## config.mk

```make
export PLATFORM = ihp-sg13g2
export DESIGN_NAME = rf_access_ctrl_flat
export DESIGN_NICKNAME = d
export VERILOG_FILES = /design/src/rtl/rf_access_ctrl_if.sv /design/src/rtl/rf_access_ctrl.sv /design/src/flat_wrapper.sv
export SDC_FILE = /design/constraint.sdc
export NUM_CORES = 1
export LEC_CHECK = 0
export BUFFER_PORTS_ARGS = -buffer_cell sg13g2_buf_2
export CAP_MARGIN = 20
export CORE_MARGIN = 22
export CORE_UTILIZATION = 30
export CTS_CLUSTER_SIZE = 5
export DETAILED_ROUTE_END_ITERATION = 7
export PLACE_DENSITY = 0.48
export SYNTH_ARGS = -nofsm -noshare
export SYNTH_HDL_FRONTEND = slang
export SYNTH_SLANG_ARGS = --single-unit
```

## constraint.sdc

```tcl
create_clock -name clock -period 2.7 [get_ports clock]
set_input_delay 0.54 -clock clock [delete_from_list [all_inputs] [get_ports clock]]
set_output_delay 0.54 -clock clock [all_outputs]
set_load 0.05 [all_outputs]
```

## src/rtl/rf_access_ctrl_if.sv

```systemverilog
// Command/response handshake plus register-file bus between the execute unit,
// the access controller and the 16 x 4-bit register file.
interface rf_access_ctrl_if;
  logic       cmd_valid;
  logic       cmd_ready;
  logic [2:0] cmd_op;
  logic [3:0] cmd_reg;
  logic [7:0] cmd_data;
  logic       rsp_valid;
  logic       rsp_ready;
  logic [7:0] rsp_data;
  logic       rsp_carry;
  logic       rsp_zero;
  logic       rsp_err;
  logic [3:0] rf_addr;
  logic [3:0] rf_data_in;
  logic       rf_write_enable;
  logic       rf_select;
  logic [3:0] rf_data_out;

  modport slave (
    input  cmd_valid, cmd_op, cmd_reg, cmd_data, rsp_ready, rf_data_out,
    output cmd_ready, rsp_valid, rsp_data, rsp_carry, rsp_zero, rsp_err,
           rf_addr, rf_data_in, rf_write_enable, rf_select
  );

  modport master (
    output cmd_valid, cmd_op, cmd_reg, cmd_data, rsp_ready, rf_data_out,
    input  cmd_ready, rsp_valid, rsp_data, rsp_carry, rsp_zero, rsp_err,
           rf_addr, rf_data_in, rf_write_enable, rf_select
  );
endinterface

```

## src/rtl/rf_access_ctrl.sv

```systemverilog
// Expands one register-level command into single-port register file accesses.
// Optional write read-back check: define RF_WRITE_VERIFY_EN.
//
// state  | meaning
// IDLE   | waiting for a command, cmd_ready high
// RA0    | first read address (reg, or even reg of a pair)
// RA1    | odd read address of a pair, capture even nibble
// RC1    | capture cycle for the last read
// WA0    | first write (reg, or even reg of a pair)
// WA1    | odd write of a pair
// VA     | read-back address after a write (verify build only)
// VC     | read-back capture and compare (verify build only)
// RESP   | response held until rsp_ready
module rf_access_ctrl #(
  parameter int NUM_REGS = 16,
  parameter int RD_LAT   = 1
) (
  input  logic              clock,
  input  logic              reset,
  rf_access_ctrl_if.slave   bus
);

  if (NUM_REGS != 16 || RD_LAT != 1) begin : g_param_check
    $error("rf_access_ctrl supports only NUM_REGS=16 and RD_LAT=1");
  end

  localparam logic [2:0] OP_RD  = 3'd0;
  localparam logic [2:0] OP_WR  = 3'd1;
  localparam logic [2:0] OP_RDP = 3'd2;
  localparam logic [2:0] OP_WRP = 3'd3;
  localparam logic [2:0] OP_INC = 3'd4;
  localparam logic [2:0] OP_XCH = 3'd5;

  typedef enum logic [3:0] {
    S_IDLE, S_RA0, S_RA1, S_RC1, S_WA0, S_WA1, S_RESP
`ifdef RF_WRITE_VERIFY_EN
    , S_VA, S_VC
`endif
  } state_t;

  state_t     state, state_nxt;
  logic [2:0] op_q;
  logic [3:0] reg_q;
  logic [7:0] data_q;
  logic [3:0] even_q;
  logic [3:0] cap_q;

  logic       accept;
  logic [3:0] inc_val;
  logic [3:0] even_addr;
  logic [3:0] odd_addr;
  logic [3:0] wr0_addr;
  logic [3:0] wr0_nib;

  assign bus.cmd_ready = (state == S_IDLE);
  assign bus.rsp_valid = (state == S_RESP);
  assign accept        = bus.cmd_valid && (state == S_IDLE);

  assign inc_val   = cap_q + 4'h1;
  assign even_addr = {reg_q[3:1], 1'b0};
  assign odd_addr  = {reg_q[3:1], 1'b1};
  assign wr0_addr  = (op_q == OP_WRP) ? even_addr : reg_q;
  assign wr0_nib   = (op_q == OP_WRP) ? data_q[7:4] :
                     (op_q == OP_INC) ? inc_val : data_q[3:0];

`ifdef RF_WRITE_VERIFY_EN
  logic       err_q;
  logic       wsel_q;
  logic [3:0] vfy_nib;

  assign vfy_nib     = wsel_q ? data_q[3:0] : wr0_nib;
  assign bus.rsp_err = (state == S_RESP) && err_q;

  always_ff @(posedge clock or posedge reset) begin
    if (reset) begin
      err_q  <= 1'b0;
      wsel_q <= 1'b0;
    end else begin
      if (accept) begin
        err_q  <= 1'b0;
        wsel_q <= 1'b0;
      end
      if (state == S_WA1) wsel_q <= 1'b1;
      if (state == S_VC && bus.rf_data_out != vfy_nib) err_q <= 1'b1;
    end
  end
`else
  assign bus.rsp_err = 1'b0;
`endif

  always_ff @(posedge clock or posedge reset) begin
    if (reset) begin
      state  <= S_IDLE;
      op_q   <= 3'd0;
      reg_q  <= 4'd0;
      data_q <= 8'd0;
      even_q <= 4'd0;
      cap_q  <= 4'd0;
    end else begin
      state <= state_nxt;
      if (accept) begin
        op_q   <= bus.cmd_op;
        reg_q  <= bus.cmd_reg;
        data_q <= bus.cmd_data;
      end
      if (state == S_RA1) even_q <= bus.rf_data_out;
      if (state == S_RC1) cap_q  <= bus.rf_data_out;
    end
  end

  always_comb begin
    state_nxt           = state;
    bus.rf_addr         = 4'd0;
    bus.rf_data_in      = 4'd0;
    bus.rf_write_enable = 1'b0;
    bus.rf_select       = 1'b0;
    case (state)
      S_IDLE: begin
        if (bus.cmd_valid) begin
          case (bus.cmd_op)
            OP_RD, OP_RDP, OP_INC, OP_XCH: state_nxt = S_RA0;
            OP_WR, OP_WRP:                 state_nxt = S_WA0;
            default:                       state_nxt = S_RESP;
          endcase
        end
      end
      S_RA0: begin
        bus.rf_select = 1'b1;
        bus.rf_addr   = (op_q == OP_RDP) ? even_addr : reg_q;
        state_nxt     = (op_q == OP_RDP) ? S_RA1 : S_RC1;
      end
      S_RA1: begin
        bus.rf_select = 1'b1;
        bus.rf_addr   = odd_addr;
        state_nxt     = S_RC1;
      end
      S_RC1: begin
        bus.rf_select = 1'b1;
        state_nxt     = (op_q == OP_INC || op_q == OP_XCH) ? S_WA0 : S_RESP;
      end
      S_WA0: begin
        bus.rf_write_enable = 1'b1;
        bus.rf_addr         = wr0_addr;
        bus.rf_data_in      = wr0_nib;
`ifdef RF_WRITE_VERIFY_EN
        state_nxt           = S_VA;
`else
        state_nxt           = (op_q == OP_WRP) ? S_WA1 : S_RESP;
`endif
      end
      S_WA1: begin
        bus.rf_write_enable = 1'b1;
        bus.rf_addr         = odd_addr;
        bus.rf_data_in      = data_q[3:0];
`ifdef RF_WRITE_VERIFY_EN
        state_nxt           = S_VA;
`else
        state_nxt           = S_RESP;
`endif
      end
`ifdef RF_WRITE_VERIFY_EN
      S_VA: begin
        bus.rf_select = 1'b1;
        bus.rf_addr   = wsel_q ? odd_addr : wr0_addr;
        state_nxt     = S_VC;
      end
      S_VC: begin
        bus.rf_select = 1'b1;
        state_nxt     = (op_q == OP_WRP && !wsel_q) ? S_WA1 : S_RESP;
      end
`endif
      S_RESP: begin
        if (bus.rsp_ready) state_nxt = S_IDLE;
      end
      default: state_nxt = S_IDLE;
    endcase
  end

  // Response fields are derived from held registers, so they stay stable in RESP.
  always_comb begin
    bus.rsp_data  = 8'd0;
    bus.rsp_carry = 1'b0;
    bus.rsp_zero  = 1'b0;
    if (state == S_RESP) begin
      case (op_q)
        OP_RD, OP_XCH: bus.rsp_data = {4'h0, cap_q};
        OP_RDP:        bus.rsp_data = {even_q, cap_q};
        OP_INC: begin
          bus.rsp_data  = {4'h0, inc_val};
          bus.rsp_carry = (cap_q == 4'hF);
          bus.rsp_zero  = (inc_val == 4'h0);
        end
        default:       bus.rsp_data = 8'd0;
      endcase
    end
  end

endmodule

```

## src/flat_wrapper.sv

```systemverilog
// flat-port wrapper written by rule: the top's interface ports become plain ports
module rf_access_ctrl_flat 
#(
  parameter int NUM_REGS = 16,
  parameter int RD_LAT   = 1
)
  (clock, reset, bus_cmd_valid, bus_cmd_op, bus_cmd_reg, bus_cmd_data, bus_rsp_ready, bus_rf_data_out, bus_cmd_ready, bus_rsp_valid, bus_rsp_data, bus_rsp_carry, bus_rsp_zero, bus_rsp_err, bus_rf_addr, bus_rf_data_in, bus_rf_write_enable, bus_rf_select);
  rf_access_ctrl_if bus_i ();
  input  logic clock;
  input  logic reset;
  input wire logic [$bits(bus_i.cmd_valid)-1:0] bus_cmd_valid;
  input wire logic [$bits(bus_i.cmd_op)-1:0] bus_cmd_op;
  input wire logic [$bits(bus_i.cmd_reg)-1:0] bus_cmd_reg;
  input wire logic [$bits(bus_i.cmd_data)-1:0] bus_cmd_data;
  input wire logic [$bits(bus_i.rsp_ready)-1:0] bus_rsp_ready;
  input wire logic [$bits(bus_i.rf_data_out)-1:0] bus_rf_data_out;
  output wire logic [$bits(bus_i.cmd_ready)-1:0] bus_cmd_ready;
  output wire logic [$bits(bus_i.rsp_valid)-1:0] bus_rsp_valid;
  output wire logic [$bits(bus_i.rsp_data)-1:0] bus_rsp_data;
  output wire logic [$bits(bus_i.rsp_carry)-1:0] bus_rsp_carry;
  output wire logic [$bits(bus_i.rsp_zero)-1:0] bus_rsp_zero;
  output wire logic [$bits(bus_i.rsp_err)-1:0] bus_rsp_err;
  output wire logic [$bits(bus_i.rf_addr)-1:0] bus_rf_addr;
  output wire logic [$bits(bus_i.rf_data_in)-1:0] bus_rf_data_in;
  output wire logic [$bits(bus_i.rf_write_enable)-1:0] bus_rf_write_enable;
  output wire logic [$bits(bus_i.rf_select)-1:0] bus_rf_select;
  assign bus_i.cmd_valid = bus_cmd_valid;
  assign bus_i.cmd_op = bus_cmd_op;
  assign bus_i.cmd_reg = bus_cmd_reg;
  assign bus_i.cmd_data = bus_cmd_data;
  assign bus_i.rsp_ready = bus_rsp_ready;
  assign bus_i.rf_data_out = bus_rf_data_out;
  assign bus_cmd_ready = bus_i.cmd_ready;
  assign bus_rsp_valid = bus_i.rsp_valid;
  assign bus_rsp_data = bus_i.rsp_data;
  assign bus_rsp_carry = bus_i.rsp_carry;
  assign bus_rsp_zero = bus_i.rsp_zero;
  assign bus_rsp_err = bus_i.rsp_err;
  assign bus_rf_addr = bus_i.rf_addr;
  assign bus_rf_data_in = bus_i.rf_data_in;
  assign bus_rf_write_enable = bus_i.rf_write_enable;
  assign bus_rf_select = bus_i.rf_select;
  rf_access_ctrl #(.NUM_REGS(NUM_REGS), .RD_LAT(RD_LAT)) u_core (.clock(clock), .reset(reset), .bus(bus_i));
endmodule
```

==> impl_results.md, run 1 <==
* Initial Utilization at 30.9%
* Final Max Slew Viols at 0
* Post-cts resize count at 0
* 1st-iter DRT viols at 64
* Crit end category: output pin
* Main flop type after synthesis: dfrbpq_1
* RSZ-0062 raised after global routing: no
* Die Area at 19900 sq um
* Final setup TNS at 0 ps
* Cell row count at 25
* Leak Pwr at 0.376 uW
* Cell taking the most area after synthesis: dfrbpq_1
* Die H at 141 microns
* CP Launch Type: register
* Clock Sinks at 26
* Count of final setup violators at 0
* Clock power share at 8.1%
* ANT cells at 0
* Power share of the sequential group at 48.4%
* Finished Core Util at 35.7%
* Top cells by area, synth: dfrbpq_1 (45%), mux2_1 (14%), o21ai_1 (5.5%)
* Worst EP required at 2160 ps
* Synth Register Bits at 26
* Metal3 wire len at 2.73 mm
* Fin nets at 242
* Hpwl dp at 4.87 mm
* Synth top area share at 45.1%
* Setup Buffers After CTS at 0
* Ports at 46
* Tapcell Cnt at 0
* Critical path data arrival time at 1410 ps
* Yosys cell types at 30
* Mean Syn Cell Area at 17.0 sq um
* Status: finished, final reports clean
* Via count of the routed design at 1323
* Cts bufs inserted at 5
* CTS max path bufs at 2
* Max-fanout violation count at 0
* Clock slew at reported path FFs at 50 ps
* Clock Tree Root: buf_4
* Mapped Cells at 166
* Synth Net Count at 189
* Final hold vios at 0
* Hold Buf Count CTS at 0
* Synth Cell Area at 2820 sq um
* Least-Margin Pin Slew at 289 ps
* Metal2 WL at 3.15 mm
* H-tree depth at 2
* Fill cell count at 623
* Slew margin rel. at 88.5%
* GPL Wtd Cong at 0.520
* Pwr/cell area at 580 nW/um^2
* Comb pwr share at 43.4%
* Crit-path max FO at 8
* Final ANT Viol Nets at 0
* Clk Latency, worst-skew pair at 190 ps
* Remaining global-route overflow at 0
* Fin crit period at 1950 ps
* Net load switching power at 689 uW
* Antenna violations before repair at 0
* Max-Cap Viols at 0
* Worst Hold Class: register to register
* First-pass GRT wire length at 9.34 mm
* Area growth from synthesis to layout at 15.3%
* Pin count of the biggest net entering global routing at 9
* Post-Route Skew at 1.34 ps
* Max VDD drop at 0.0146 V
* Final wirelength at 5.95 mm
* FMAX at 0.513 GHz
* Total track usage at 4.28%
* Switch share at 36.5%
* Routed WL per cell at 27.2 microns
* Pre-Repair DR Iteration Count at 4
* WS Path Type: register to output pin
* Via density at 6.04
* Yosys warnings at 1
* Drt drc at 0
* Synth cell count leaders: dfrbpq_1 (26), mux2_1 (22), o21ai_1 (17)
* Buffers on Ports at 44
* Vias in the first global route at 1485
* CTS tree: built
* Die Width at 141 microns
* Metal4 Routed Length at 67 microns
* P_int at 1200 uW
* Fraction of layout cells with a size suffix above 1 at 25.1%
* Part of the cycle the worst path needs at 72.2%
* Post-synthesis sequential area ratio at 45.1%
* Core area at 9120 sq um
* Top-count cell post-synth: dfrbpq_1
-- cells in the final DEF (no fill, tap or decap) --
cell      Yosys  layout
dfrbpq_1     26      26
nor3_2        2       2
buf_1         2      10
mux2_1       22      22
nor2b_1       6       6
a221oi_1      2       2
and3_1        1       1
nand2b_2      1       1
tielo         1       1
nor4_1        2       2
xnor2_1       3       3
a21oi_1       6       6
or3_1         1       1
nor3_1        3       3
o21ai_1      17      17
buf_4         2       5
nand3b_1      1       1
nand2_1      12      12
and2_1        9       9
a22oi_1       4       4
nand2_2       3       3
xor2_1        1       1
buf_2         1      44
a21o_1        4       4
nand2b_1      4       4
nand4_1       4       4
inv_1         9      11
nand3_1       4       4
nor2_1       10      10
-- worst max-delay path, stage by stage, from the launching register on --
cell      delay (ps)
dfrbpq_1         230
buf_1            180
nand3b_1         290
nor3_2           170
a22oi_1          110
o21ai_1           60
buf_2            170
-- worst paths after layout --
path | startpoint | endpoint | slack, ps | cells past startpoint
setup / recovery | u_core.op_q[0] | bus_rf_data_in[2] | 750 | 6
hold / removal | u_core.data_q[7] | u_core.data_q[7] | 320 | 1
setup reg to reg | u_core.state[1] | u_core.data_q[4] | 1330 | 6
hold reg to reg | u_core.data_q[7] | u_core.data_q[7] | 320 | 1
max in group asynchronous | reset | u_core.data_q[5] | 1620 | 4
min in group asynchronous | reset | u_core.reg_q[2] | 620 | 2
-- power groups by stage --
stage	clock network (uW)	logic, uW	registers (uW)
after floorplan	0	697	869
after global placement	0	828	927
after detailed placement	0	827	923
after CTS	159	828	917
after global routing	172	890	937
final	154	819	914
-- through the flow --
stage	total power [uW]	instance area (sq um)	std cells	hold WS (ps)	worst slack, ps
3_3_place_gp	1760	3170	212	311	968
3_5_place_dp	1750	3170	212	310	988
5_1_grt	2000	3250	219	328	585
4_1_cts	1900	3250	219	323	753
2_1_floorplan	1570	2820	166	298	606
6_report	1890	3250	219	319	751
-- final cells by class --
cell class | count | area, sq um | area share [%]
inverters | 9 | 49.0 | 1.51
clock buffers | 5 | 72.6 | 2.23
flip-flops and latches | 26 | 1270 | 39.2
tie cells | 1 | 7.26 | 0.223
clock inverters | 2 | 10.9 | 0.335
repair buffers | 54 | 472 | 14.5
multi-input cells | 122 | 1370 | 42.1
-- sequential cells by signal (all words and copies together) (netlist names) --
register       flops
u_core.state       3
u_core.data_q      8
u_core.reg_q       4
u_core.cap_q       4
u_core.op_q        3
u_core.even_q      4
-- metal layers --
metal	GRT usage [%]	part of all wire [%]	up-vias
Metal1	-	-	704
Metal2	10.4	53	607
Metal3	7.14	46	12
Metal4	0	1.1	0
Metal5	0	0	-
-- kinds of logic after synthesis --
logic type | count (synthesis) | share of synthesized area, %
simple gates | 63 | 20.5
xor+xnor | 4 | 2.06
buf+inv | 17 | 6.11
other cells | 1 | 0.257
flops | 26 | 45.1
mux | 22 | 14.1
compound gates | 33 | 11.8
No activity file was read; power rests on OpenSTA's default activity.
==> run 2, diff against run 1 <==
--- a/config.mk
+++ b/config.mk
@@ -11,7 +11,7 @@
 export CORE_UTILIZATION = 30
 export CTS_CLUSTER_SIZE = 5
 export DETAILED_ROUTE_END_ITERATION = 7
-export PLACE_DENSITY = 0.48
+export PLACE_DENSITY = 0.5
 export SYNTH_ARGS = -nofsm -noshare
 export SYNTH_HDL_FRONTEND = slang
 export SYNTH_SLANG_ARGS = --single-unit
==> constraint.sdc (replaced) <==
create_clock -name clock -period 1.65 [get_ports clock]
set_input_delay 0.33 -clock clock [delete_from_list [all_inputs] [get_ports clock]]
set_output_delay 0.33 -clock clock [all_outputs]
set_load 0.05 [all_outputs]
==> impl_results.md, run 2 (synthesized netlist as in run 1, its figures left out) <==
* Die H at 141 microns (unchanged)
* Crit path cell chain: nor2b_1 -> nand2_2 -> nor2_1 -> and2_1 -> buf_2
* Routed WL per cell at 26.5 microns (-2.5%)
* Hold Crit Depth at 1 (unchanged)
* Worst r2r dst: u_core.data_q[6]
* Cts bufs inserted at 5 (unchanged)
* Worst EP required at 1320 ps (-840 ps)
* Core area at 9120 sq um (unchanged)
* Via density at 5.83 (-3.5%)
* Least-Margin Pin Slew at 263 ps (-26.1 ps)
* Status: finished, final reports clean
* Remaining global-route overflow at 0 (unchanged)
* Initial Utilization at 30.9% (unchanged)
* WHS Endpoint: u_core.reg_q[2]
* ANT cells at 0 (unchanged)
* Post-Route Skew at 2.65 ps (+1.31 ps)
* Via count of the routed design at 1311 (-0.91%)
* Total track usage at 4.26% (-0.015 points)
* CP max stage cell: dfrbpq_1
* Final wirelength at 5.96 mm (+0.20%)
* Crit end category: output pin
* Worst hold slack at 320 ps (+1.23 ps)
* FF-to-FF setup slack at 410 ps (-920 ps)
* Fin nets at 248 (+2.5%)
* CTS max path bufs at 2 (unchanged)
* Slew margin rel. at 89.5% (+1.0 points)
* Crit-path max FO at 7 (-1)
* Switch share at 36.3% (-0.26 points)
* Leading cell types in the layout, fill and taps excluded: buf_2 (45), dfrbpq_1 (25), mux2_1 (22)
* Buffers on Ports at 44 (unchanged)
* P_int at 1990 uW (+67%)
* R2R depth at 6 (unchanged)
* Net load switching power at 1140 uW (+65%)
* Pwr/cell area at 939 nW/um^2 (+62%)
* Clock Sinks at 26 (unchanged)
* Pin count of the biggest net entering global routing at 9 (unchanged)
* Die Width at 141 microns (unchanged)
* Final hold vios at 0 (unchanged)
* Drt drc at 0 (unchanged)
* Ports at 46 (unchanged)
* Leak Pwr at 0.374 uW (-0.33%)
* GPL Wtd Cong at 0.512 (-1.6%)
* FMAX at 0.649 GHz
* First-pass GRT wire length at 9.19 mm (-1.6%)
* Most common cell after layout, fill and taps aside: buf_2
* Clk Latency, worst-skew pair at 190 ps (about the same)
* Fin crit period at 1540 ps
* Clock Tree Root: buf_4
* Vias in the first global route at 1427 (-3.9%)
* Largest register by flop count: u_core.data_q
* Slowest Stage Delay on Critical Path at 230 ps (-60 ps)
* CP bufs+invs at 1 (-1)
* Fraction of layout cells with a size suffix above 1 at 28.0% (+2.9 points)
* Antenna violations before repair at 0 (unchanged)
* Final setup TNS at 0 ps (unchanged)
* Max VDD drop at 0.0123 V (-15%)
* Max FFs per register at 8 (unchanged)
* Reg-to-reg critical path startpoint: u_core.state[0]
* CTS tree: built
* Worst Hold Class: register to register
* Clock power share at 7.8% (-0.3 points)
* CP Launch Type: register
* Crit path depth at 5 (-1)
* Final ANT Viol Nets at 0 (unchanged)
* Top delay family on crit path: simple AND/OR/NAND/NOR gates
* 1st-iter DRT viols at 47 (-27%)
* Count of final setup violators at 0 (unchanged)
* Max-Cap Viols at 0 (unchanged)
* Post-DP Area at 3200 sq um (+1.0%)
* Hold path start: u_core.reg_q[2]
* Power share of the sequential group at 47.7% (-0.7 points)
* Tapcell Cnt at 0 (unchanged)
* Comb pwr share at 44.5% (+1.1 points)
* Cell row count at 25 (unchanged)
* WS Path Type: register to output pin
* Final Cell Area at 3330 sq um (+2.5%)
* Pre-Repair DR Iteration Count at 4 (unchanged)
* Final Max Slew Viols at 0 (unchanged)
* Clock slew at reported path FFs at 50 ps (about the same)
* Max-fanout violation count at 0 (unchanged)
* Part of the cycle the worst path needs at 93.4%
* Area growth from synthesis to layout at 18.2%
* Critical path data arrival time at 1210 ps (-200 ps)
* Hpwl dp at 4.93 mm (+1.0%)
* Die Area at 19900 sq um (unchanged)
* H-tree depth at 2 (unchanged)
[run 2: cell types whose count changed in the layout (fill, tap and decap cells not counted), sizes merged]
cell,change
buf,+6
[run 2: power groups by stage]
stage          Sequential (uW)  Combinational (uW)  Clock, uW
5_1_grt                   1530                1510        277
2_1_floorplan             1420                1140          0
3_5_place_dp              1500                1370          0
3_3_place_gp              1500                1380          0
6_report                  1490                1390        245
4_1_cts                   1500                1380        254
[run 2: cell type report]
class | count | area (sq um)
Fill cell | 611 | 5780
Inverter | 9 | 49.0
Tie cell | 1 | 7.26
Timing Repair Buffer | 60 | 524
Multi-Input combinational cell | 122 | 1400
Clock inverter | 2 | 10.9
Clock buffer | 5 | 72.6
Sequential cell | 26 | 1280
[run 2: worst max path at each step]
stage	startpoint	to
3_3_place_gp	u_core.op_q[2]	bus_rf_data_in[0]
4_1_cts	u_core.op_q[2]	bus_rf_data_in[2]
2_1_floorplan	u_core.state[1]	bus_rf_data_in[0]
6_report	u_core.state[2]	bus_rsp_data[7]
3_5_place_dp	u_core.op_q[2]	bus_rf_data_in[2]
5_1_grt	u_core.cap_q[1]	bus_rf_data_in[3]
[run 2: what timing repair did]
| item | 4_1_cts | 5_1_grt |
|---|---|---|
| gates resized for setup | 1 | 6 |
| setup buffers | 0 | 3 |
| hold buffers | 0 | 0 |
| endpoints found under the setup margin | 3 | 6 |
| pin swaps | 0 | 1 |
[run 2: through the flow]
stage | instances | utilization (%) | worst slack (ps) | power (uW)
6_report | 225 | 36.6 | 109 | 3130
5_1_grt | 225 | 36.6 | -0.413 | 3320
4_1_cts | 222 | 36.1 | 66.0 | 3120
3_5_place_dp | 215 | 35.1 | 222 | 2870
3_3_place_gp | 215 | 35.1 | 204 | 2880
2_1_floorplan | 166 | - | 21.6 | 2570
[run 2: routing by layer]
metal	share of wire [%]	routed length, microns	vias up	global-route usage [%]
Metal5	0	0	-	0
Metal1	-	-	713	-
Metal2	56	3310	590	10.6
Metal3	44	2600	8	6.90
Metal4	0.74	44	0	0
==> run 3, diff against run 2 <==
--- a/config.mk
+++ b/config.mk
@@ -8,10 +8,10 @@
 export BUFFER_PORTS_ARGS = -buffer_cell sg13g2_buf_2
 export CAP_MARGIN = 20
 export CORE_MARGIN = 22
-export CORE_UTILIZATION = 30
+export CORE_UTILIZATION = 48
 export CTS_CLUSTER_SIZE = 5
 export DETAILED_ROUTE_END_ITERATION = 7
-export PLACE_DENSITY = 0.5
+export PLACE_DENSITY = 0.75
 export SYNTH_ARGS = -nofsm -noshare
 export SYNTH_HDL_FRONTEND = slang
 export SYNTH_SLANG_ARGS = --single-unit
==> impl_results.md, run 3 (synthesized netlist as in run 1, its figures left out) <==
* Die Area at 14600 sq um (-27%)
* Max-fanout violation count at 0 (unchanged)
* WS Path Type: register to output pin
* Cts bufs inserted at 5 (unchanged)
* Worst r2r dst: u_core.data_q[2]
* 1st-iter DRT viols at 78 (+66%)
* Pre-Repair DR Iteration Count at 4 (unchanged)
* Largest register by flop count: u_core.data_q
* CP bufs+invs at 3 (+2)
* Ports at 46 (unchanged)
* GPL Wtd Cong at 0.525 (+2.6%)
* Status: finished, final reports clean
* RSZ-0062 raised after global routing: yes
* Clock Tree Root: buf_4
* CTS tree: built
* Part of the cycle the worst path needs at 94.4% (+0.98 points)
* ANT cells at 0 (unchanged)
* Metal3 wire len at 2.43 mm (-6.7%)
* First-pass GRT wire length at 8.74 mm (-4.9%)
* Leading cell types in the layout, fill and taps excluded: buf_2 (42), dfrbpq_1 (26), mux2_1 (22)
* Crit-path max FO at 5 (-2)
* Total track usage at 5.46% (+1.2 points)
* Hold path start: u_core.even_q[2]
* Slew margin rel. at 88.7% (-0.84 points)
* Antenna violations before repair at 0 (unchanged)
* Crit path from: u_core.op_q[0]
* Max VDD drop at 0.0103 V (-16%)
* Most common cell after layout, fill and taps aside: buf_2
* Cell row count at 20 (-20%)
* Hpwl dp at 4.47 mm (-9.3%)
* Final wirelength at 5.42 mm (-9.0%)
* Fin nets at 247 (-0.40%)
* Core area at 5770 sq um (-37%)
* Crit path cell chain: buf_1 -> buf_1 -> nand2b_1 -> a21oi_1 -> o21ai_1 -> buf_2
* Vias in the first global route at 1427 (unchanged)
* Final Cell Area at 3340 sq um (about the same)
* Worst EP required at 1320 ps (about the same)
* CP max stage cell: dfrbpq_1
* Slowest Stage Delay on Critical Path at 220 ps (about the same)
* CP Launch Type: register
* CTS max path bufs at 2 (unchanged)
* Least-Margin Pin Slew at 284 ps (+21.1 ps)
* Fin crit period at 1560 ps (+16.2 ps)
* Hold Crit Depth at 1 (unchanged)
* Area growth from synthesis to layout at 18.3% (about the same)
* Worst hold slack at 318 ps (-2.62 ps)
* Top cell by count, worst path: buf_1
* WHS Endpoint: u_core.even_q[2]
* Clk Latency, worst-skew pair at 190 ps (about the same)
* Die H at 121 microns (-14%)
* Metal4 Routed Length at 135 microns (+210%)
* Tapcell Cnt at 0 (unchanged)
* Via density at 5.96 (+2.4%)
* Final setup TNS at 0 ps (unchanged)
* Routed WL per cell at 24.2 microns (-8.6%)
* Via count of the routed design at 1336 (+1.9%)
* Dpl cells at 215 (unchanged)
* Max-Cap Viols at 0 (unchanged)
* Critical path data arrival time at 1230 ps (+20 ps)
* Final ANT Viol Nets at 0 (unchanged)
* Remaining global-route overflow at 0 (unchanged)
* Clock slew at reported path FFs at 40 ps (about the same)
* Drt drc at 0 (unchanged)
* Buffers on Ports at 44 (unchanged)
* Initial Utilization at 48.9% (+18 points)
* Post-DP Area at 3200 sq um (unchanged)
* Max FFs per register at 8 (unchanged)
* Worst Hold Class: register to register
* Reg-to-reg critical path startpoint: u_core.state[0]
* Die Width at 121 microns (-14%)
* Finished Layout Cells at 224 (-0.44%)
* FF-to-FF setup slack at 450 ps (+40 ps)
* H-tree depth at 2 (unchanged)
* Fill cell count at 325 (-47%)
* Crit end category: output pin
* Final Max Slew Viols at 0 (unchanged)
* Pin count of the biggest net entering global routing at 9 (unchanged)
* Top delay family on crit path: buffers and inverters
* FMAX at 0.642 GHz (-1.0%)
* Leak Pwr at 0.169 uW (-55%)
* Count of final setup violators at 0 (unchanged)
* Fraction of layout cells with a size suffix above 1 at 27.2% (-0.77 points)
* Final hold vios at 0 (unchanged)
* R2R depth at 6 (unchanged)
* Post-Route Skew at 3.62 ps (+0.973 ps)
* Clock Sinks at 26 (unchanged)
* Finished Core Util at 57.8% (+21 points)
* Pwr/cell area at 934 nW/um^2 (-0.47%)
* Metal2 WL at 2.86 mm (-14%)
==> run 3: where the power goes <==
part	total, uW	internal [uW]	switching [uW]
combinational	1390	590	803
sequential	1490	1290	196
clock	239	115	124
total	3120	1990	1120
==> run 3: what timing repair did <==
item | CTS | global route
endpoints found under the setup margin | 0 | 9
hold buffers | 0 | 0
resized for setup | 0 | 5
setup buffers | 0 | 2
==> run 3: area by class of cell <==
| cell class | instances | area [sq um] | area share, % |
|---|---|---|---|
| sequential | 26 | 1270 | 38.2 |
| inverter | 9 | 49.0 | 1.47 |
| multi-input combinational | 122 | 1390 | 41.7 |
| clock buffer | 5 | 72.6 | 2.18 |
| tie | 1 | 7.26 | 0.218 |
| clock inverter | 2 | 10.9 | 0.326 |
| timing repair buffer | 59 | 533 | 16.0 |
==> run 3: worst max-delay path by stage <==
stage,end,slack (ps),cells past startpoint
CTS,bus_rsp_data[3],70,5
finish,bus_rf_data_in[2],90,6
detailed placement,bus_rsp_data[3],290,5
global route,bus_rf_data_in[2],-30,5
global placement,bus_rsp_data[3],300,5
floorplan,bus_rf_data_in[0],20,4
==> run 3: through the flow <==
step                      power, uW  worst slack, ps
after global placement         2860              297
after CTS                      3100             72.2
final                          3120             93.2
after global routing           3300            -25.1
after floorplan                2570             21.6
after detailed placement       2860              291
==> run 3: routing by layer <==
layer   up-vias  track usage (%)  part of all wire, %
Metal2      599             13.5                   53
Metal4        0            0.302                  2.5
Metal3       24             8.66                   45
Metal5        -                0                    0
Metal1      713                -                    -
